Note: the PDK is modified. The flow below ran on ASAP7 with modified .lib files, in which the cells' delays, pin capacitances and power were randomly rescaled. The results are therefore not those of the original ASAP7. The other PDK files (.lef, .gds, wire RC) are unchanged.

`src/rtl/div_sequencer.sv`:
```
// Radix-2 restoring divider for RV32M DIV/DIVU/REM/REMU: one quotient bit per
// cycle, sign fix-up in a final cycle, result held until writeback takes it.
module div_sequencer #(
  parameter int WIDTH = 32
) (
  input  logic             clk,
  input  logic             rst,
  input  logic             start_valid,
  output logic             start_ready,
  input  logic [1:0]       op,
  input  logic [WIDTH-1:0] dividend,
  input  logic [WIDTH-1:0] divisor,
  input  logic             flush,
  output logic             busy,
  output logic             result_valid,
  input  logic             result_ready,
  output logic [WIDTH-1:0] result
);

  localparam int CW = (WIDTH > 1) ? $clog2(WIDTH) : 1;

  typedef enum logic [1:0] {IDLE, RUN, FIX, DONE} state_t;

  state_t           state;
  logic [CW-1:0]    count;
  logic [WIDTH-1:0] rem;
  logic [WIDTH-1:0] quo;
  logic [WIDTH-1:0] dvsr;
  logic             is_rem;
  logic             neg_q;
  logic             neg_r;

  // Request decode: signs, magnitudes and the two short-circuit cases.
  logic             signed_op;
  logic             a_neg;
  logic             b_neg;
  logic [WIDTH-1:0] a_mag;
  logic [WIDTH-1:0] b_mag;
  logic             div_zero;
  logic             overflow;
  logic             accept;

  assign signed_op = ~op[0];
  assign a_neg     = signed_op & dividend[WIDTH-1];
  assign b_neg     = signed_op & divisor[WIDTH-1];
  assign a_mag     = a_neg ? -dividend : dividend;
  assign b_mag     = b_neg ? -divisor : divisor;
  assign div_zero  = (divisor == '0);
  assign overflow  = signed_op && (dividend == {1'b1, {(WIDTH-1){1'b0}}})
                     && (divisor == '1);

  assign start_ready = (state == IDLE) && !rst;
  assign busy        = (state != IDLE);
  assign accept      = start_valid & start_ready & ~flush;

  // The shifted partial remainder carries one extra bit so the compare against
  // a full-width unsigned divisor never drops the carry out of the shift.
  logic [WIDTH:0]   rem_shift;
  logic [WIDTH-1:0] rem_diff;
  logic             fits;
  logic             last;
  logic [WIDTH-1:0] rem_low;

  assign rem_shift = {rem, quo[WIDTH-1]};
  assign fits      = (rem_shift >= {1'b0, dvsr});
  assign rem_low   = rem_shift[WIDTH-1:0];
  assign rem_diff  = rem_low - dvsr;
  assign last      = (count == CW'(WIDTH - 1));

  logic [WIDTH-1:0] q_fixed;
  logic [WIDTH-1:0] r_fixed;

  assign q_fixed = neg_q ? -quo : quo;
  assign r_fixed = neg_r ? -rem : rem;

  // NOTE: sequential state uses non-blocking assignments so every register
  // samples the pre-edge values, independent of statement order.
  always_ff @(posedge clk or posedge rst) begin
    if (rst) begin
      state        <= IDLE;
      count        <= '0;
      rem          <= '0;
      quo          <= '0;
      dvsr         <= '0;
      is_rem       <= 1'b0;
      neg_q        <= 1'b0;
      neg_r        <= 1'b0;
      result       <= '0;
      result_valid <= 1'b0;
    end else if (flush) begin
      state        <= IDLE;
      count        <= '0;
      result_valid <= 1'b0;
    end else begin
      case (state)
        IDLE: begin
          if (accept) begin
            is_rem <= op[1];
            neg_q  <= a_neg ^ b_neg;
            neg_r  <= a_neg;
            dvsr   <= b_mag;
            quo    <= a_mag;
            rem    <= '0;
            count  <= '0;
            if (div_zero) begin
              result       <= op[1] ? dividend : '1;
              result_valid <= 1'b1;
              state        <= DONE;
            end else if (overflow) begin
              result       <= op[1] ? '0 : dividend;
              result_valid <= 1'b1;
              state        <= DONE;
            end else begin
              state <= RUN;
            end
          end
        end
        RUN: begin
          rem   <= fits ? rem_diff : rem_low;
          quo   <= {quo[WIDTH-2:0], fits};
          count <= count + CW'(1);
          if (last) state <= FIX;
        end
        FIX: begin
          result       <= is_rem ? r_fixed : q_fixed;
          result_valid <= 1'b1;
          state        <= DONE;
        end
        DONE: begin
          if (result_ready) begin
            result_valid <= 1'b0;
            state        <= IDLE;
          end
        end
        default: state <= IDLE;
      endcase
    end
  end

endmodule

```
`config.mk`:
```
export PLATFORM = asap7
export DESIGN_NAME = div_sequencer
export DESIGN_NICKNAME = d
export VERILOG_FILES = /design/src/rtl/div_sequencer.sv
export SDC_FILE = /design/constraint.sdc
export NUM_CORES = 1
export LEC_CHECK = 0
export ABC_AREA = 1
export ABC_CLOCK_PERIOD_IN_PS = 250
export BUFFER_PORTS_ARGS = -buffer_cell BUFx2_ASAP7_75t_R
export CORE_MARGIN = 0.75
export CORE_UTILIZATION = 30
export CORNER = TC
export CTS_CLUSTER_DIAMETER = 10
export DETAILED_ROUTE_END_ITERATION = 7
export HOLD_SLACK_MARGIN = 5.0
export PLACE_DENSITY = 0.55
export SYNTH_ARGS = -nofsm -noshare
export SYNTH_HDL_FRONTEND = slang
export SYNTH_SLANG_ARGS = --single-unit
export TC_NLDM_LIB_FILES = /design/modified/asap7sc7p5t_AO_RVT_TT_nldm_211120.lib /design/modified/asap7sc7p5t_INVBUF_RVT_TT_nldm_220122.lib /design/modified/asap7sc7p5t_OA_RVT_TT_nldm_211120.lib /design/modified/asap7sc7p5t_SIMPLE_RVT_TT_nldm_211120.lib /design/modified/asap7sc7p5t_SEQ_RVT_TT_nldm_220123.lib
```
`constraint.sdc`:
```
# times in ps, capacitances in fF
create_clock -name clk -period 250 [get_ports clk]
set_clock_uncertainty 10 [all_clocks]
set_input_delay 0 -clock clk [delete_from_list [all_inputs] [get_ports clk]]
set_output_delay 0 -clock clk [all_outputs]
set_load 5 [all_outputs]
```
`asap7_excerpts/config.mk`:
```
# Excerpt of asap7/config.mk
# A value set with ?= is a default, which the design's own settings replace.
export DONT_USE_CELLS          = *x1p*_ASAP7* *xp*_ASAP7*
export DONT_USE_CELLS          += SDF* ICG*
export PLACE_DENSITY ?= 0.60
export MIN_ROUTING_LAYER       ?= M2
export MIN_CLK_ROUTING_LAYER   ?= M4
export MAX_ROUTING_LAYER       ?= M7
```
`asap7_excerpts/tech.lef`:
```
# Excerpt of asap7/lef/asap7_tech_1x_201209.lef
LAYER M1
  TYPE ROUTING ;
  DIRECTION VERTICAL ;
  PITCH 0.036 ;
  WIDTH 0.018 ;
END M1
LAYER M2
  TYPE ROUTING ;
  DIRECTION HORIZONTAL ;
  WIDTH 0.018 ;
  PITCH 0.045 0.036 ;
END M2
LAYER M3
  TYPE ROUTING ;
  DIRECTION VERTICAL ;
  PITCH 0.036 ;
  WIDTH 0.018 ;
END M3
LAYER M4
  TYPE ROUTING ;
  DIRECTION HORIZONTAL ;
  PITCH 0.048 ;
  WIDTH 0.024 ;
END M4
LAYER M5
  TYPE ROUTING ;
  DIRECTION VERTICAL ;
  PITCH 0.048 ;
  WIDTH 0.024 ;
END M5
LAYER M6
  TYPE ROUTING ;
  DIRECTION HORIZONTAL ;
  PITCH 0.064 ;
  WIDTH 0.032 ;
END M6
LAYER M7
  TYPE ROUTING ;
  DIRECTION VERTICAL ;
  PITCH 0.064 ;
  WIDTH 0.032 ;
  TYPE ROUTING ;
  DIRECTION VERTICAL ;
END M7
# Excerpt of asap7/lef/asap7sc7p5t_28_R_1x_220121a.lef
SITE asap7sc7p5t
  CLASS CORE ;
  SIZE 0.054 BY 0.270 ;
END asap7sc7p5t
```
`asap7_excerpts/setRC.tcl`:
```
# Excerpt of asap7/setRC.tcl
# kohm/um and fF/um, for estimates until the routed wires are extracted.
set_layer_rc -layer M2 -resistance 4.62311E-02 -capacitance 1.84542E-01
set_layer_rc -layer M3 -resistance 3.63251E-02 -capacitance 1.53955E-01
set_layer_rc -layer M4 -resistance 2.03083E-02 -capacitance 1.89434E-01
set_layer_rc -layer M5 -resistance 1.93005E-02 -capacitance 1.71593E-01
set_layer_rc -layer M6 -resistance 1.18619E-02 -capacitance 1.76146E-01
set_layer_rc -layer M7 -resistance 1.25311E-02 -capacitance 1.47030E-01
set_wire_rc -signal -resistance 3.23151E-02 -capacitance 1.73323E-01
set_wire_rc -clock -resistance 5.13971E-02 -capacitance 1.44549E-01
```
`asap7_excerpts/modified/cells.lib`:
```
/* Modified .lib (not the original ASAP7 values) */
/* An excerpt, not the whole library; the values are the modified ones that the flow read. Cells:
   for some kinds of gate, the type with the most total area after synthesis of run 1. It also
   covers part of the worst setup path after layout of run 1. Some of that path's arcs have their
   delay table, with only the index points near the path's slews and loads. Where several tables fit
   an arc's edges, the slowest sets its delay; tables that set no delay on this path are left out.
   The other tables are samples, cut to their first index points. Units and nominal conditions, the
   same in each file, are given once. Other cells, attributes and tables are omitted. */
/* /design/modified/asap7sc7p5t_AO_RVT_TT_nldm_211120.lib (modified) */
library (asap7sc7p5t_AO_RVT_TT_nldm_211120) {
  delay_model : table_lookup;
  capacitive_load_unit (1,ff);
  leakage_power_unit : "1pW";
  time_unit : "1ps";
  voltage_unit : "1V";
  nom_voltage : 0.7;
  lu_table_template (delay_template_7x7_x1) {
    variable_1 : input_net_transition;
    variable_2 : total_output_net_capacitance;
  }
  cell (AO21x1_ASAP7_75t_R) {
    area : 0.08748;
    leakage_power () {
      value : 133.466;
    }
    pin (Y) {
      direction : output;
      function : "(A1 * A2) + (B)";
      timing () {
        related_pin : "A1";
        timing_sense : positive_unate;
        timing_type : combinational;
        cell_rise (delay_template_7x7_x1) {
          index_1 ("5, 10");
          index_2 ("0.72, 1.44");
          values ( \
            "15.4822, 18.521", \
            "16.511, 19.5483" \
          );
        }
      }
    }
    pin (A1) {
      direction : input;
      capacitance : 0.528224;
      rise_capacitance : 0.528224;
      fall_capacitance : 0.520105;
    }
    pin (A2) {
      direction : input;
      capacitance : 0.541519;
      rise_capacitance : 0.541519;
      fall_capacitance : 0.541129;
    }
    pin (B) {
      direction : input;
      capacitance : 0.5422;
      rise_capacitance : 0.536284;
      fall_capacitance : 0.5422;
    }
  }
}
/* /design/modified/asap7sc7p5t_INVBUF_RVT_TT_nldm_220122.lib (modified) */
library (asap7sc7p5t_INVBUF_RVT_TT_nldm_211120) {
  lu_table_template (delay_template_7x7_x1) {
    variable_1 : input_net_transition;
    variable_2 : total_output_net_capacitance;
  }
  cell (BUFx2_ASAP7_75t_R) {
    area : 0.0729;
    leakage_power () {
      value : 145.976;
    }
    pin (Y) {
      direction : output;
      function : "A";
    }
    pin (A) {
      direction : input;
      capacitance : 0.42208;
      rise_capacitance : 0.42208;
      fall_capacitance : 0.422042;
    }
  }
  cell (BUFx6f_ASAP7_75t_R) {
    area : 0.1458;
    pin (Y) {
      direction : output;
      function : "A";
      timing () {
        related_pin : "A";
        timing_sense : positive_unate;
        timing_type : combinational;
        cell_fall (delay_template_7x7_x1) {
          index_1 ("10, 20");
          index_2 ("5.76, 11.52");
          values ( \
            "17.5439, 20.8592", \
            "20.6614, 23.9771" \
          );
        }
      }
    }
    pin (A) {
      direction : input;
      capacitance : 0.950267;
      rise_capacitance : 0.949335;
      fall_capacitance : 0.950267;
    }
  }
  cell (INVx1_ASAP7_75t_R) {
    area : 0.04374;
    leakage_power () {
      value : 63.9485;
    }
    pin (Y) {
      direction : output;
      function : "!A";
      timing () {
        related_pin : "A";
        timing_sense : negative_unate;
        timing_type : combinational;
        cell_rise (delay_template_7x7_x1) {
          index_1 ("5, 10");
          index_2 ("0.72, 1.44, 2.88");
          values ( \
            "3.79893, 5.41269, 8.56653", \
            "4.78465, 6.38875, 9.5221" \
          );
        }
      }
    }
    pin (A) {
      direction : input;
      capacitance : 0.477345;
      rise_capacitance : 0.477345;
      fall_capacitance : 0.477128;
    }
  }
}
/* /design/modified/asap7sc7p5t_OA_RVT_TT_nldm_211120.lib (modified) */
library (asap7sc7p5t_OA_RVT_TT_nldm_211120) {
  lu_table_template (delay_template_7x7_x1) {
    variable_1 : input_net_transition;
    variable_2 : total_output_net_capacitance;
  }
  power_lut_template (power_template_7x7_x1) {
    variable_1 : input_transition_time;
    variable_2 : total_output_net_capacitance;
  }
  cell (OAI21x1_ASAP7_75t_R) {
    area : 0.11664;
    leakage_power () {
      value : 242.347;
    }
    pin (Y) {
      direction : output;
      function : "(!A1 * !A2) + (!B)";
      timing () {
        related_pin : "A1";
        timing_sense : negative_unate;
        timing_type : combinational;
        cell_fall (delay_template_7x7_x1) {
          index_1 ("20, 40");
          index_2 ("0.72, 1.44, 2.88");
          values ( \
            "9.20586, 11.4377, 15.3824", \
            "11.422, 14.1523, 18.7971" \
          );
        }
      }
      internal_power () {
        related_pin : "B";
        when : "(!A1 * A2)";
        rise_power (power_template_7x7_x1) {
          index_1 ("5, 10");
          index_2 ("0.72, 1.44");
          values ( \
            "0.265212, 0.268061", \
            "0.257487, 0.262646" \
          );
        }
      }
    }
    pin (A1) {
      direction : input;
      capacitance : 0.912168;
      rise_capacitance : 0.912168;
      fall_capacitance : 0.899581;
    }
    pin (A2) {
      direction : input;
      capacitance : 0.781048;
      rise_capacitance : 0.781048;
      fall_capacitance : 0.780986;
    }
    pin (B) {
      direction : input;
      capacitance : 1.02557;
      rise_capacitance : 1.02381;
      fall_capacitance : 1.02557;
    }
  }
}
/* /design/modified/asap7sc7p5t_SIMPLE_RVT_TT_nldm_211120.lib (modified) */
library (asap7sc7p5t_SIMPLE_RVT_TT_nldm_211120) {
  lu_table_template (delay_template_7x7_x1) {
    variable_1 : input_net_transition;
    variable_2 : total_output_net_capacitance;
  }
  power_lut_template (power_template_7x7_x1) {
    variable_1 : input_transition_time;
    variable_2 : total_output_net_capacitance;
  }
  cell (AND2x2_ASAP7_75t_R) {
    area : 0.08748;
    leakage_power () {
      value : 184.237;
    }
    pin (Y) {
      direction : output;
      function : "(A * B)";
    }
    pin (A) {
      direction : input;
      capacitance : 0.483326;
      rise_capacitance : 0.483326;
      fall_capacitance : 0.470103;
    }
    pin (B) {
      direction : input;
      capacitance : 0.526322;
      rise_capacitance : 0.526025;
      fall_capacitance : 0.526322;
    }
  }
  cell (AND2x4_ASAP7_75t_R) {
    area : 0.1458;
    pin (Y) {
      direction : output;
      function : "(A * B)";
      timing () {
        related_pin : "B";
        timing_sense : positive_unate;
        timing_type : combinational;
        cell_fall (delay_template_7x7_x1) {
          index_1 ("10, 20");
          index_2 ("2.88, 5.76, 11.52");
          values ( \
            "13.5681, 15.6526, 19.2311", \
            "16.038, 18.118, 21.5967" \
          );
        }
      }
    }
    pin (A) {
      direction : input;
      capacitance : 1.02282;
      rise_capacitance : 1.02282;
      fall_capacitance : 1.00014;
    }
    pin (B) {
      direction : input;
      capacitance : 0.986417;
      rise_capacitance : 0.98545;
      fall_capacitance : 0.986417;
    }
  }
  cell (MAJx2_ASAP7_75t_R) {
    area : 0.13122;
    leakage_power () {
      value : 249.734;
    }
    pin (Y) {
      direction : output;
      function : "(A * B) + (A * C) + (B * C)";
      timing () {
        related_pin : "A";
        timing_sense : positive_unate;
        timing_type : combinational;
        cell_rise (delay_template_7x7_x1) {
          index_1 ("5, 10");
          index_2 ("1.44, 2.88, 5.76");
          values ( \
            "21.5884, 25.4192, 31.9236", \
            "23.058, 26.8812, 33.3853" \
          );
        }
      }
    }
    pin (A) {
      direction : input;
      capacitance : 0.460166;
      rise_capacitance : 0.459886;
      fall_capacitance : 0.460166;
    }
    pin (B) {
      direction : input;
      capacitance : 0.868337;
      rise_capacitance : 0.861453;
      fall_capacitance : 0.868337;
    }
    pin (C) {
      direction : input;
      capacitance : 0.738438;
      rise_capacitance : 0.738438;
      fall_capacitance : 0.737797;
    }
  }
  cell (NAND2x1_ASAP7_75t_R) {
    area : 0.08748;
    leakage_power () {
      value : 86.6737;
    }
    pin (Y) {
      direction : output;
      function : "(!A) + (!B)";
      internal_power () {
        related_pin : "B";
        rise_power (power_template_7x7_x1) {
          index_1 ("5, 10, 20");
          index_2 ("0.72, 1.44");
          values ( \
            "0.170628, 0.177415", \
            "0.163915, 0.169233", \
            "0.157274, 0.161321" \
          );
        }
      }
    }
    pin (A) {
      direction : input;
      capacitance : 0.970379;
      rise_capacitance : 0.970379;
      fall_capacitance : 0.934892;
    }
    pin (B) {
      direction : input;
      capacitance : 0.970524;
      rise_capacitance : 0.969066;
      fall_capacitance : 0.970524;
    }
  }
  cell (NAND2x2_ASAP7_75t_R) {
    area : 0.1458;
    pin (Y) {
      direction : output;
      function : "(!A) + (!B)";
      timing () {
        related_pin : "A";
        timing_sense : negative_unate;
        timing_type : combinational;
        cell_fall (delay_template_7x7_x1) {
          index_1 ("20, 40");
          index_2 ("1.44, 2.88, 5.76, 11.52");
          values ( \
            "6.20916, 7.69024, 10.3412, 15.2437", \
            "7.71154, 9.54744, 12.6639, 18.0648" \
          );
        }
      }
    }
    pin (A) {
      direction : input;
      capacitance : 1.88361;
      rise_capacitance : 1.88361;
      fall_capacitance : 1.81059;
    }
    pin (B) {
      direction : input;
      capacitance : 1.99873;
      rise_capacitance : 1.99738;
      fall_capacitance : 1.99873;
    }
  }
  cell (NOR2x1_ASAP7_75t_R) {
    area : 0.08748;
    leakage_power () {
      value : 96.8341;
    }
    pin (Y) {
      direction : output;
      function : "(!A * !B)";
      timing () {
        related_pin : "A";
        timing_sense : negative_unate;
        timing_type : combinational;
        cell_rise (delay_template_7x7_x1) {
          index_1 ("5, 10, 20");
          index_2 ("0.72, 1.44, 2.88");
          values ( \
            "7.78677, 10.1407, 14.778", \
            "9.04829, 11.4208, 16.0822", \
            "11.0512, 13.6912, 18.3776" \
          );
        }
      }
    }
    pin (A) {
      direction : input;
      capacitance : 0.680925;
      rise_capacitance : 0.655345;
      fall_capacitance : 0.680925;
    }
    pin (B) {
      direction : input;
      capacitance : 0.691682;
      rise_capacitance : 0.691682;
      fall_capacitance : 0.690003;
    }
  }
  cell (OR3x1_ASAP7_75t_R) {
    area : 0.08748;
    leakage_power () {
      value : 113.604;
    }
    pin (Y) {
      direction : output;
      function : "(A) + (B) + (C)";
      timing () {
        related_pin : "A";
        timing_sense : positive_unate;
        timing_type : combinational;
        cell_rise (delay_template_7x7_x1) {
          index_1 ("5, 10");
          index_2 ("0.72, 1.44");
          values ( \
            "10.3777, 12.7647", \
            "11.6847, 14.0672" \
          );
        }
      }
    }
    pin (A) {
      direction : input;
      capacitance : 0.508698;
      rise_capacitance : 0.508698;
      fall_capacitance : 0.506894;
    }
    pin (B) {
      direction : input;
      capacitance : 0.475633;
      rise_capacitance : 0.465899;
      fall_capacitance : 0.475633;
    }
    pin (C) {
      direction : input;
      capacitance : 0.475879;
      rise_capacitance : 0.465237;
      fall_capacitance : 0.475879;
    }
  }
  cell (TIEHIx1_ASAP7_75t_R) {
    area : 0.04374;
    leakage_power () {
      value : 1.25387;
    }
    pin (H) {
      direction : output;
      function : "1";
    }
  }
  cell (XNOR2x1_ASAP7_75t_R) {
    area : 0.17496;
    pin (Y) {
      direction : output;
      function : "(A * B) + (!A * !B)";
      timing () {
        related_pin : "B";
        timing_sense : positive_unate;
        timing_type : combinational;
        when : "A";
        cell_fall (delay_template_7x7_x1) {
          index_1 ("20, 40, 80");
          index_2 ("0.72, 1.44, 2.88, 5.76");
          values ( \
            "17.9298, 19.8453, 23.3582, 30.0277", \
            "22.5117, 24.4624, 28.0475, 34.7154", \
            "28.844, 30.8625, 34.4718, 41.1532" \
          );
        }
      }
    }
    pin (A) {
      direction : input;
      capacitance : 1.29163;
      rise_capacitance : 1.26341;
      fall_capacitance : 1.29163;
    }
    pin (B) {
      direction : input;
      capacitance : 1.2889;
      rise_capacitance : 1.27962;
      fall_capacitance : 1.2889;
    }
  }
  cell (XOR2x2_ASAP7_75t_R) {
    area : 0.16038;
    leakage_power () {
      value : 234.509;
    }
    pin (Y) {
      direction : output;
      function : "(A * !B) + (!A * B)";
    }
    pin (A) {
      direction : input;
      capacitance : 0.782711;
      rise_capacitance : 0.713275;
      fall_capacitance : 0.782711;
    }
    pin (B) {
      direction : input;
      capacitance : 0.826226;
      rise_capacitance : 0.826226;
      fall_capacitance : 0.819686;
    }
  }
}
/* /design/modified/asap7sc7p5t_SEQ_RVT_TT_nldm_220123.lib (modified) */
library (asap7sc7p5t_SEQ_RVT_TT_nldm_220123) {
  lu_table_template (delay_template_7x7) {
    variable_1 : input_net_transition;
    variable_2 : total_output_net_capacitance;
  }
  power_lut_template (passive_power_template_7x1) {
    variable_1 : input_transition_time;
  }
  cell (DFFASRHQNx1_ASAP7_75t_R) {
    area : 0.37908;
    leakage_power () {
      value : 395.32;
    }
    pin (QN) {
      direction : output;
      function : "IQN";
      timing () {
        related_pin : "CLK";
        timing_sense : non_unate;
        timing_type : rising_edge;
        cell_fall (delay_template_7x7) {
          index_1 ("5, 10, 20, 40");
          index_2 ("2.88, 5.76, 11.52");
          values ( \
            "62.511, 75.0001, 95.1018", \
            "64.1192, 76.6083, 96.7144", \
            "67.2448, 79.7361, 99.8439", \
            "72.5157, 85.0107, 105.133" \
          );
        }
      }
    }
    pin (CLK) {
      direction : input;
      capacitance : 0.305513;
      rise_capacitance : 0.305513;
      fall_capacitance : 0.304323;
      internal_power () {
        when : "(!D * !RESETN * !SETN * !QN)";
        rise_power (passive_power_template_7x1) {
          index_1 ("5, 10");
          values ( \
            "0.18958, 0.187517" \
          );
        }
      }
    }
    pin (D) {
      direction : input;
      capacitance : 0.370708;
      rise_capacitance : 0.370708;
      fall_capacitance : 0.368778;
    }
    pin (RESETN) {
      direction : input;
      capacitance : 0.488261;
      rise_capacitance : 0.488261;
      fall_capacitance : 0.486634;
    }
    pin (SETN) {
      direction : input;
      capacitance : 0.712437;
      rise_capacitance : 0.710978;
      fall_capacitance : 0.712437;
    }
    ff (IQN,IQNN) {
      clear : "!SETN";
      clocked_on : "CLK";
      next_state : "!D";
      preset : "!RESETN";
    }
  }
}
```
Results with the modified .lib:
The excerpt's cells in the synthesized netlist of run 1
- cells by type (cell type ; number ; area (µm²)):
    NAND2x1 ; 707 ; 61.848
    DFFASRHQNx1 ; 139 ; 52.692
    OAI21x1 ; 159 ; 18.546
    INVx1 ; 392 ; 17.146
    NOR2x1 ; 171 ; 14.959
    AO21x1 ; 158 ; 13.822
    XOR2x2 ; 52 ; 8.340
    BUFx2 ; 65 ; 4.738
    OR3x1 ; 50 ; 4.374
    AND2x2 ; 48 ; 4.199
    BUFx6f ; 9 ; 1.312
    NAND2x2 ; 5 ; 0.729
    XNOR2x1 ; 3 ; 0.525
    MAJx2 ; 2 ; 0.262
    TIEHIx1 ; 1 ; 0.044
    types not in the excerpt (24) ; 388 ; 49.324
    all cells ; 2349 ; 252.861

Worst setup path after layout of run 1, arc by arc
Loads are pin plus wire capacitance. Wire resistance can move a delay away from a plain table lookup.
- path type: register to register
- clock arrival at the launching flip-flop: 65.5 ps
- arc by arc (cell type ; timing arc ; edges ; wire delay to the input (ps) ; input slew (ps) ; fanout ; output load (fF) ; cell delay (ps) ; arrival at the output (ps)):
    DFFASRHQNx1 ; CLK to QN ; rise to fall ; 0.0 ; 10.5 ; 3 ; 4.13 ; 69.5 ; 134.9
    XNOR2x1 ; B to Y ; fall to fall ; 0.5 ; 44.8 ; 3 ; 2.55 ; 27.9 ; 163.3
    NAND2x1 ; A to Y ; fall to rise ; 0.4 ; 21.3 ; 3 ; 2.94 ; 14.9 ; 178.6
    OAI21x1 ; A1 to Y ; rise to fall ; 0.1 ; 20.1 ; 2 ; 2.28 ; 13.6 ; 192.4
    NAND2x1 ; B to Y ; fall to rise ; 0.4 ; 19.0 ; 1 ; 1.03 ; 8.5 ; 201.2
    NAND2x1 ; B to Y ; rise to fall ; 0.1 ; 9.6 ; 2 ; 1.78 ; 6.5 ; 207.8
    NAND2x1 ; B to Y ; fall to rise ; 0.2 ; 8.8 ; 1 ; 1.03 ; 6.5 ; 214.5
    NAND2x1 ; A to Y ; rise to fall ; 0.1 ; 9.1 ; 1 ; 0.51 ; 4.7 ; 219.3
    INVx1 ; A to Y ; fall to rise ; 0.0 ; 4.0 ; 1 ; 1.02 ; 4.2 ; 223.5
    NAND2x1 ; B to Y ; rise to fall ; 0.1 ; 6.2 ; 2 ; 2.42 ; 6.9 ; 230.5
    NAND2x2 ; A to Y ; fall to rise ; 0.2 ; 11.0 ; 5 ; 7.58 ; 14.2 ; 244.9
    NAND2x2 ; A to Y ; rise to fall ; 0.7 ; 24.7 ; 2 ; 4.63 ; 9.6 ; 255.3
    BUFx6f ; A to Y ; fall to fall ; 0.2 ; 12.0 ; 5 ; 8.91 ; 19.5 ; 274.9
    AND2x4 ; B to Y ; fall to fall ; 1.0 ; 14.4 ; 1 ; 1.62 ; 13.7 ; 289.6
    OAI21x1 ; A1 to Y ; fall to rise ; 0.3 ; 5.3 ; 1 ; 0.55 ; 8.6 ; 298.5
- data arrival time: 298.5 ps
- data required time: 286.0 ps
- slack: -12.5 ps

Results with the modified .lib:
==> results_dict.tcl, run 1 <==
set metrics [dict create \
    mostFrequentLayoutCell "NAND2x1" \
    io_pins 106 \
    p_sw_mw 4.73 \
    cp_slowest_cell "DFFASRHQNx1" \
    dr_wl_m3_mm 3.51 \
    clk_pin_slew_ps 11 \
    worstPathRequired_ps 286 \
    grt_use_m3_pct 18.9 \
    setup_viol 45 \
    rsz0062_at_grt "true" \
    worstPathArrival_ps 299 \
    ir_worst_vdd_uv 13200 \
    vias 22200 \
    hold_end "quo[21]" \
    grt_pass1_vias 20000 \
    p_clk_share_pct 7.3 \
    r2r-end "rem[0]" \
    r2r_cells 14 \
    min_period_over_period_pct 105 \
    ys_seq_area_share_pct 20.8 \
    r2r_start "rem[10]" \
    grt_max_degree 53 \
    grt_use_m4_pct 2.27 \
    clk_latency_ps 67 \
    grtUsageTotal_pct 9.66 \
    yosysWarnings 1 \
    cts_htree_levels 4 \
    start_util_pct 30.2 \
    syn_area_per_cell_um2 0.108 \
    max_slew_margin_pct 27.5 \
    critPathKind "flip-flop to flip-flop" \
    tns_ps -255 \
    fillers 4680 \
    grt_first_pass_wirelength_mm 11.1 \
    coreArea_um2 838 \
    cts_tree "built" \
    crit_path_end_kind "flip-flop" \
    path_common_cell "NAND2x1" \
    worst_slack_ps -12.5 \
    top_usage_layer "M2" \
    dieWidth_um 30.5 \
    place.gp.congestion 0.591 \
    route.m4.wl_um 670 \
    ff2ff_setup_slack_ps -13 \
    wl_m2_mm 3.07 \
    power_frac_comb_pct 81.4 \
    io_buffers 105 \
    hold_path_startpoint "dividend[21]" \
    cts_sinks 139 \
    drt-pass1-iter-count 4 \
    cts.path.max_buffers 2 \
    slew_violations 0 \
    cp-start-kind "flip-flop" \
    routed_wirelength_mm 7.37 \
    synth-main-ff-cell "DFFASRHQNx1" \
    dpl.hpwl_mm 5.91 \
    status "finished, violations left" \
    crit_fanout 5 \
    final_nets 3272 \
    cpPeakStageDelay_ps 69 \
    wl_per_cell_um 2.12 \
    drcViolationCount 0 \
    gr-usage-m2_pct 24.2 \
    path_cells "XNOR2x1 -> NAND2x1 -> OAI21x1 -> NAND2x1 -> NAND2x1 -> NAND2x1 -> NAND2x1 -> INVx1 -> NAND2x1 -> NAND2x2 -> NAND2x2 -> BUFx6f -> AND2x4 -> OAI21x1" \
    drtIter0Drc 305 \
    rows 107 \
    grt_overflow 0 \
    cts_made_buffers 17 \
    vias_per_cell 6.37 \
    syn2layout_area_growth_pct 33.3 \
    hold_class "input port to flip-flop" \
    cts-root-buf "BUFx8" \
    fmax_ghz 3.81 \
    die_area_um2 932 \
    final_cell_mix "NAND2x1, BUFx2, INVx1" \
    p_per_area_mw_per_mm2 25200 \
    dp_worst_setup_slack_ps -16.3 \
    syn-cell-area_um2 253 \
    leakagePower_nw 342 \
    synthCells 2349 \
    async_flop_share_pct 100 \
    min_period_ps 263 \
    intPower_mw 3.77 \
    die_h_um 30.5 \
    worst-slew-pin-transition_ps 232 \
    synth_seq_cells 139 \
    drive_gt1_share_pct 34.4 \
    seqPwrFrac_pct 11.3 \
    diodes 0 \
    hold_depth 9 \
    ys_types 39 \
    whs_ps 10.6 \
    violations "setup timing" \
    p_sw_share_pct 55.6 \
    max-cap-violations 0 \
    finalHoldViolCount 0 \
    ant_nets 0 \
]
[synthesized netlist by cell type (5+ instances only)]
library cell,instances,area share [%]
AND3x1,38,1.3
OAI21x1,159,7.3
DFFASRHQNx1,139,21
XOR2x2,52,3.3
NAND3x1,149,9.5
BUFx3,33,1.1
AO21x1,158,5.5
OA21x2,32,1.3
AND4x1,25,1.0
NOR3x1,5,0.32
AOI21x1,28,1.3
OR2x2,11,0.38
NAND2x1,707,24
BUFx4f,8,0.37
AND2x2,48,1.7
NOR2x1,171,5.9
BUFx6f,9,0.52
INVx1,392,6.8
OR3x1,50,1.7
INVx2,20,0.46
NOR2x2,8,0.46
NAND2x2,5,0.29
BUFx2,65,1.9
AOI22x1,5,0.29
[power groups by stage]
stage / Sequential, mW / Combinational, mW / Clock, mW
floorplan: 0.907 / 4.95 / 0
detailed placement: 0.980 / 6.39 / 0
global route: 0.984 / 7.27 / 0.651
CTS: 0.965 / 6.70 / 0.623
global placement: 0.978 / 6.38 / 0
finish: 0.962 / 6.91 / 0.617
[worst max-delay path: cells and delay by family, from the launching register on]
kind                   cells  cell delay (ps)
AND/OR/NAND/NOR            9               86
buffers and inverters      2               24
AO/OA/AOI/OAI              2               22
XOR/XNOR                   1               28
flip-flops                 1               69
[kinds of logic (layout without fill, tap and decap cells)]
kind of cell / Yosys count / count (layout) / share of synthesized area (%)
and+or+nand+nor: 1227 / 1227 / 47.7
buffers and inverters: 533 / 1259 / 11.5
AOI/OAI and AO/OA: 387 / 387 / 16.0
DFF: 139 / 139 / 20.8
xor gates and xnor gates: 59 / 59 / 3.76
adders and majority gates: 3 / 3 / 0.185
other: 1 / 139 / 0.0173
[layout make-up]
| class | count | area, µm² | area share, % |
|---|---|---|---|
| tie | 139 | 6.08 | 1.80 |
| tap | 268 | 7.81 | 2.32 |
| clock buffer | 21 | 6.20 | 1.84 |
| multi-input combinational | 1676 | 175 | 51.9 |
| inverter | 415 | 18.8 | 5.59 |
| timing repair buffer | 812 | 69.6 | 20.7 |
| clock inverter | 11 | 0.831 | 0.247 |
| sequential | 139 | 52.7 | 15.6 |
[worst max path at each step]
stage,start,to,slack [ps],cells past startpoint
6_report,rem[10],rem[0],-13,14
5_1_grt,dvsr[11],rem[27],-20,16
4_1_cts,dvsr[11],rem[21],-10,12
3_5_place_dp,dvsr[10],rem[11],-16,15
3_3_place_gp,dvsr[10],rem[11],-17,14
2_1_floorplan,state[0],rem[10],-9,11
[layer usage]
metal / part of all wire [%] / vias up
M7: 0 / -
M6: 0 / 0
M5: 1.5 / 0
M4: 9.1 / 94
M3: 48 / 1066
M2: 42 / 12200
M1: - / 8774
[flip-flops by register name (all words and copies together), names as in the netlist, 2 cells and up]
register  flops
dvsr         32
quo          32
rem          32
result       32
count         5
state         2
[through the flow]
| step | area [µm²] | power, mW | std cells | utilization [%] |
|---|---|---|---|---|
| 6_report | 337 | 8.49 | 3481 | 40.2 |
| 4_1_cts | 332 | 8.28 | 3458 | 39.6 |
| 2_1_floorplan | 260 | 5.86 | 2487 | - |
| 5_1_grt | 337 | 8.91 | 3481 | 40.2 |
| 3_3_place_gp | 297 | 7.36 | 3084 | 35.5 |
| 3_5_place_dp | 297 | 7.37 | 3084 | 35.5 |
[what timing repair did]
| item | 4_1_cts | 5_1_grt |
|---|---|---|
| pin swaps | 29 | 73 |
| gates resized for setup | 42 | 58 |
| endpoints found under the setup margin | 53 | 66 |
| hold endpoints to repair | 239 | 0 |
| hold buffers | 320 | 0 |
| setup buffers | 22 | 23 |
| cloned | 0 | 0 |
Power figures use the tool's default switching activity.
==> run 2, diff against run 1 <==
--- a/config.mk
+++ b/config.mk
@@ -14,7 +14,7 @@
 export CTS_CLUSTER_DIAMETER = 10
 export DETAILED_ROUTE_END_ITERATION = 7
 export HOLD_SLACK_MARGIN = 5.0
-export PLACE_DENSITY = 0.55
+export PLACE_DENSITY = 0.54
 export SYNTH_ARGS = -nofsm -noshare
 export SYNTH_HDL_FRONTEND = slang
 export SYNTH_SLANG_ARGS = --single-unit
Results with the modified .lib:
==> run 2 against run 1 <==
The flow still finishes with violations (setup timing). Fmax grew 2.3%. First-iteration DRC count grew 7.2%. Count of clock-buffer cells in the layout rose by 2. Sequential share of layout area about the same. Wire length grew 2.0%. Worst hold slack got worse by 2.0 ps. Critical path type unchanged. Critical endpoint is now rem[3].
==> results_dict.tcl, run 2 (same netlist as run 1, synthesis figures left out) <==
set metrics [dict create \
    status "finished, violations left" \
    violations "setup timing" \
    crit_path_end_kind "flip-flop" \
    fillers 4298 \
    io_pins 106 \
    diodes 0 \
    drtIter0Drc 327 \
    max_slew_margin_pct 50.7 \
    place.gp.congestion 0.592 \
    die_area_um2 932 \
    drcViolationCount 0 \
    clk_latency_ps 67 \
    syn2layout_area_growth_pct 33.0 \
    grt_max_degree 45 \
    leakagePower_nw 343 \
    die_h_um 30.5 \
    worstPathRequired_ps 285 \
    critPathKind "flip-flop to flip-flop" \
    clk_pin_slew_ps 10 \
    worstPathArrival_ps 292 \
    fmax_ghz 3.90 \
    cts_made_buffers 17 \
    fin_util_pct 40.1 \
    wl_per_cell_um 2.18 \
    routed_wirelength_mm 7.52 \
    final_cell_mix "NAND2x1, BUFx2, INVx1" \
    post-route-cell-area_um2 336 \
    vias_per_cell 6.33 \
    ant_nets 0 \
    p_per_area_mw_per_mm2 25700 \
    cp-start-kind "flip-flop" \
    rows 107 \
    min_period_over_period_pct 103 \
    crit_fanout 14 \
    drt-pass1-iter-count 6 \
    grt_overflow 0 \
    grt_pass1_vias 20400 \
    cts_sinks 139 \
    coreArea_um2 838 \
    setup_viol 32 \
    slew_violations 0 \
    cts-root-buf "BUFx8" \
    mostFrequentLayoutCell "NAND2x1" \
    grt_first_pass_wirelength_mm 11.3 \
    io_buffers 105 \
    start_util_pct 30.2 \
    cts_htree_levels 4 \
    cts.path.max_buffers 2 \
    dpl.hpwl_mm 6.05 \
    drive_gt1_share_pct 33.9 \
    vias 21900 \
    rsz0062_at_grt "true" \
    whs_ps 8.64 \
    final_nets 3246 \
    min_period_ps 257 \
    worst_slack_ps -6.52 \
    worst-slew-pin-transition_ps 158 \
    ir_worst_vdd_uv 10400 \
    grtUsageTotal_pct 9.81 \
    finalHoldViolCount 0 \
    dieWidth_um 30.5 \
    place_area_um2 296 \
    hold_class "input port to async pin" \
    max-cap-violations 0 \
    cts_tree "built" \
]
run 2: report_power, final:
part           switching [mW]  internal (mW)
registers               0.236          0.724
logic                    4.28           2.76
clock network           0.262          0.368
total                    4.78           3.86
run 2: area by class of cell:
| class | instances | area (µm²) | area share [%] |
|---|---|---|---|
| clock buffers | 23 | 6.65 | 1.98 |
| inverters | 415 | 19.0 | 5.65 |
| multi-input cells | 1676 | 175 | 52.0 |
| tie cells | 139 | 6.08 | 1.81 |
| flip-flops and latches | 139 | 52.7 | 15.7 |
| clock inverters | 8 | 0.554 | 0.165 |
| well taps | 268 | 7.81 | 2.32 |
| repair buffers | 786 | 68.7 | 20.4 |
run 2: final timing paths:
path / startpoint / to / cells past startpoint / slack, ps
setup reg to reg: rem[14] / rem[3] / 17 / -7
setup / recovery: rem[14] / rem[3] / 17 / -7
hold / removal: rst / quo[0] / 7 / 9
min in group clk: start_valid / dvsr[16] / 5 / 9
max in group asynchronous: rst / quo[27] / 7 / 145
hold reg to reg: result[6] / result[6] / 3 / 41
run 2: metrics by stage:
step           std cells  setup slack (ps)  power [mW]  TNS, ps
3_5_place_dp        3065             -13.6        7.44     -353
4_1_cts             3427             -5.00        8.41    -78.8
5_1_grt             3454             -14.6        9.04     -442
6_report            3454             -6.52        8.64     -106
3_3_place_gp        3065             -9.21        7.41     -214
2_1_floorplan       2487             -8.54        5.86     -331
run 2: worst max-delay path, cell delays in order, from the launching register on:
cell and delay (ps):
DFFASRHQNx1 67, INVx1 13, NAND2x1 9, NAND2x1 7, NOR2x1 10, INVx2 6
OAI21x1 11, INVx1 6, NAND2x1 8, NAND2x1 6, NAND2x1 6, INVx1 4
NAND2x1 10, NAND2x2 11, BUFx12f 19, NAND3x1 11, NAND2x1 6, OAI21x1 10
run 2: per-layer routing:
metal | wire (µm) | part of all wire [%] | GRT usage [%]
M7 | 0 | 0 | 0
M6 | 0 | 0 | 0
M5 | 97 | 1.3 | 1.42
M4 | 610 | 8.1 | 2.06
M3 | 3790 | 50 | 20.6
M2 | 3020 | 40 | 23.2
run 2: repair_timing:
item / in CTS / in global routing
pin swaps: 37 / 55
endpoints found under the hold margin: 226 / 1
gates cloned: 2 / 2
hold buffers: 307 / 1
setup buffers: 26 / 26
endpoints found under the setup margin: 85 / 103
gates resized for setup: 49 / 69
==> run 3, diff against run 2 <==
--- a/config.mk
+++ b/config.mk
@@ -5,7 +5,6 @@
 export SDC_FILE = /design/constraint.sdc
 export NUM_CORES = 1
 export LEC_CHECK = 0
-export ABC_AREA = 1
 export ABC_CLOCK_PERIOD_IN_PS = 250
 export BUFFER_PORTS_ARGS = -buffer_cell BUFx2_ASAP7_75t_R
 export CORE_MARGIN = 0.75
Results with the modified .lib:
==> run 3 against run 2 <==
The flow still finishes with violations (setup timing). Largest cell class unchanged. Sequential share of layout area rose by 3.4 points. Largest power group unchanged. Cell count fell by 26%. Clock power fell by 5.9%. Total power fell by 61%. Critical path type unchanged. Flip-flop and latch count did not move. Critical endpoint is now rem[25]. Register-to-register slack got worse by 98 ps.
==> results_dict.tcl, run 3 <==
set metrics [dict create \
    ant_nets 0 \
    drtIter0Drc 380 \
    synth-simple-area-share_pct 20.2 \
    synth_area_leaders "DFFASRHQNx1, XNOR2x2, AO21x1" \
    min_period_ps 354 \
    synth_xor_area_share_pct 15.1 \
    synth-main-ff-cell "DFFASRHQNx1" \
    status "finished, violations left" \
    top_usage_layer "M2" \
    ys_seq_area_share_pct 27.2 \
    finalHoldViolCount 0 \
    cts_htree_levels 4 \
    ir_worst_vdd_uv 6140 \
    synth_commonest_cells "AO21x1, XNOR2x2, DFFASRHQNx1" \
    hold_end "quo[7]" \
    grt_use_m3_pct 20.8 \
    io_pins 106 \
    worst_slack_ps -104 \
    r2r_cells 12 \
    hold_class "input port to flip-flop" \
    diodes 0 \
    p_per_area_mw_per_mm2 12300 \
    dieWidth_um 26.9 \
    setup_viol 94 \
    yosys.cell_count.top_type "AO21x1" \
    cts.path.max_buffers 2 \
    max_slew_margin_pct 45.2 \
    synthCells 1516 \
    worstPathArrival_ps 390 \
    r2r_start "rem[4]" \
    hold_depth 7 \
    max-cap-violations 0 \
    place.gp.congestion 0.583 \
    drcViolationCount 0 \
    whs_ps 8.97 \
    final_nets 2399 \
    synth-compound-area-share_pct 28.2 \
    fin_cells 2573 \
    syn-cell-area_um2 194 \
    path_cells "BUFx3 -> XNOR2x2 -> AND2x2 -> AO32x1 -> OA21x2 -> OR3x1 -> OA21x2 -> AO211x2 -> BUFx6f -> AND3x1 -> XNOR2x2 -> AO22x1" \
    synth_comb_area_leader "compound AO/OA/AOI/OAI gates" \
    vias 18000 \
    async_flop_share_pct 100 \
    ff2ff_setup_slack_ps -104 \
    rsz0062_at_grt "true" \
    grtUsageTotal_pct 10.0 \
    syn2layout_area_growth_pct 42.3 \
    cts_sinks 139 \
    vias_per_cell 7.01 \
    synth_top_area_share_pct 27.2 \
    dpl.hpwl_mm 4.64 \
    leakagePower_nw 322 \
    grt_first_pass_wirelength_mm 9.04 \
    rows 93 \
    grt_overflow 0 \
    clk_pin_slew_ps 10 \
    start_util_pct 30.4 \
    place_inst 2282 \
    place_area_um2 245 \
    drt-pass1-iter-count 4 \
    cp-start-kind "flip-flop" \
    grt_pass1_vias 16200 \
    io_buffers 105 \
    synth_seq_cells 139 \
    fmax_ghz 2.82 \
    grt_use_m4_pct 2.30 \
    cts-root-buf "BUFx8" \
    syn_area_per_cell_um2 0.128 \
    critPathKind "flip-flop to flip-flop" \
    cp_slowest_cell "DFFASRHQNx1" \
    yosysWarnings 1 \
    final_cell_mix "BUFx3, BUFx2, AO21x1" \
    crit_path_end_kind "flip-flop" \
    slew_violations 0 \
    synth_top_cell_by_area "DFFASRHQNx1" \
    gr-usage-m2_pct 23.3 \
    routed_wirelength_mm 6.12 \
    r2r-end "rem[25]" \
    coreArea_um2 637 \
    post-route-cell-area_um2 276 \
    grt_max_degree 50 \
    die_h_um 26.9 \
    min_period_over_period_pct 142 \
    crit_fanout 11 \
    clk_latency_ps 66 \
    ys_types 37 \
    cts_tree "built" \
    mostFrequentLayoutCell "BUFx3" \
    wl_per_cell_um 2.38 \
    worst-slew-pin-transition_ps 176 \
    die_area_um2 725 \
    violations "setup timing" \
    drive_gt1_share_pct 58.6 \
    cts_made_buffers 17 \
    synth_fa_ha_area_share_pct 2.27 \
    hold_path_startpoint "dividend[7]" \
    cpPeakStageDelay_ps 54 \
    worstPathRequired_ps 286 \
]
[run 3: critical path, delay by kind of cell (launching register included)]
kind / cells / cell delay (ps)
buffers and inverters: 2 / 41
XOR/XNOR: 2 / 51
AND/OR/NAND/NOR: 3 / 50
AO/OA/AOI/OAI: 5 / 123
flip-flops: 1 / 54
[run 3: worst max-delay path by stage]
stage           startpoint          to  slack [ps]
2_1_floorplan   divisor[0]  result[22]        -100
3_3_place_gp   dividend[1]  result[22]        -107
3_5_place_dp   dividend[1]  result[22]        -104
4_1_cts            dvsr[1]     rem[12]        -102
5_1_grt            dvsr[1]     rem[12]        -111
6_report            rem[4]     rem[25]        -104
[run 3: area by class of cell]
class	instances	area, µm²
flip-flops and latches	139	52.7
tie cells	139	6.08
repair buffers	776	68.6
inverters	102	4.55
well taps	233	6.79
fillers	3237	361
clock buffers	20	5.88
multi-input cells	1152	131
clock inverters	12	0.948
[run 3: cell families (layout without fill, tap and decap cells)]
kind of cell               after synthesis  count (layout)
other                                    1             139
and+or+nand+nor                        433             435
AOI/OAI and AO/OA                      501             501
xor gates and xnor gates               183             183
adders and majority gates               33              33
buffers and inverters                  226             910
DFF                                    139             139
[run 3: metrics by stage]
stage	power (mW)	utilization [%]	setup TNS [ps]	setup slack, ps
finish	3.38	43.3	-5224	-104
global route	3.53	43.3	-5771	-111
CTS	3.36	42.7	-5175	-102
detailed placement	2.66	38.4	-6894	-104
global placement	2.65	38.4	-6804	-107
floorplan	2.10	-	-6434	-100
[run 3: power breakdown]
| part | internal [mW] | switching, mW | total (mW) |
|---|---|---|---|
| logic | 1.01 | 1.03 | 2.04 |
| clock network | 0.333 | 0.260 | 0.593 |
| registers | 0.619 | 0.131 | 0.750 |
[run 3: per-layer routing]
layer  routed length [µm]  vias up
M7                      0        -
M6                      0        0
M5                    137        0
M4                    543       82
M3                   3060     1005
M2                   2380    10100
M1                      -     6814
[run 3: timing repair]
action                                 4_1_cts  5_1_grt
pin swaps                                  119       50
setup endpoints to repair                   92      115
endpoints found under the hold margin      236        1
gates resized for setup                     59       49
setup buffers                               24       22
hold buffers                               210        1
cloned                                       5        5
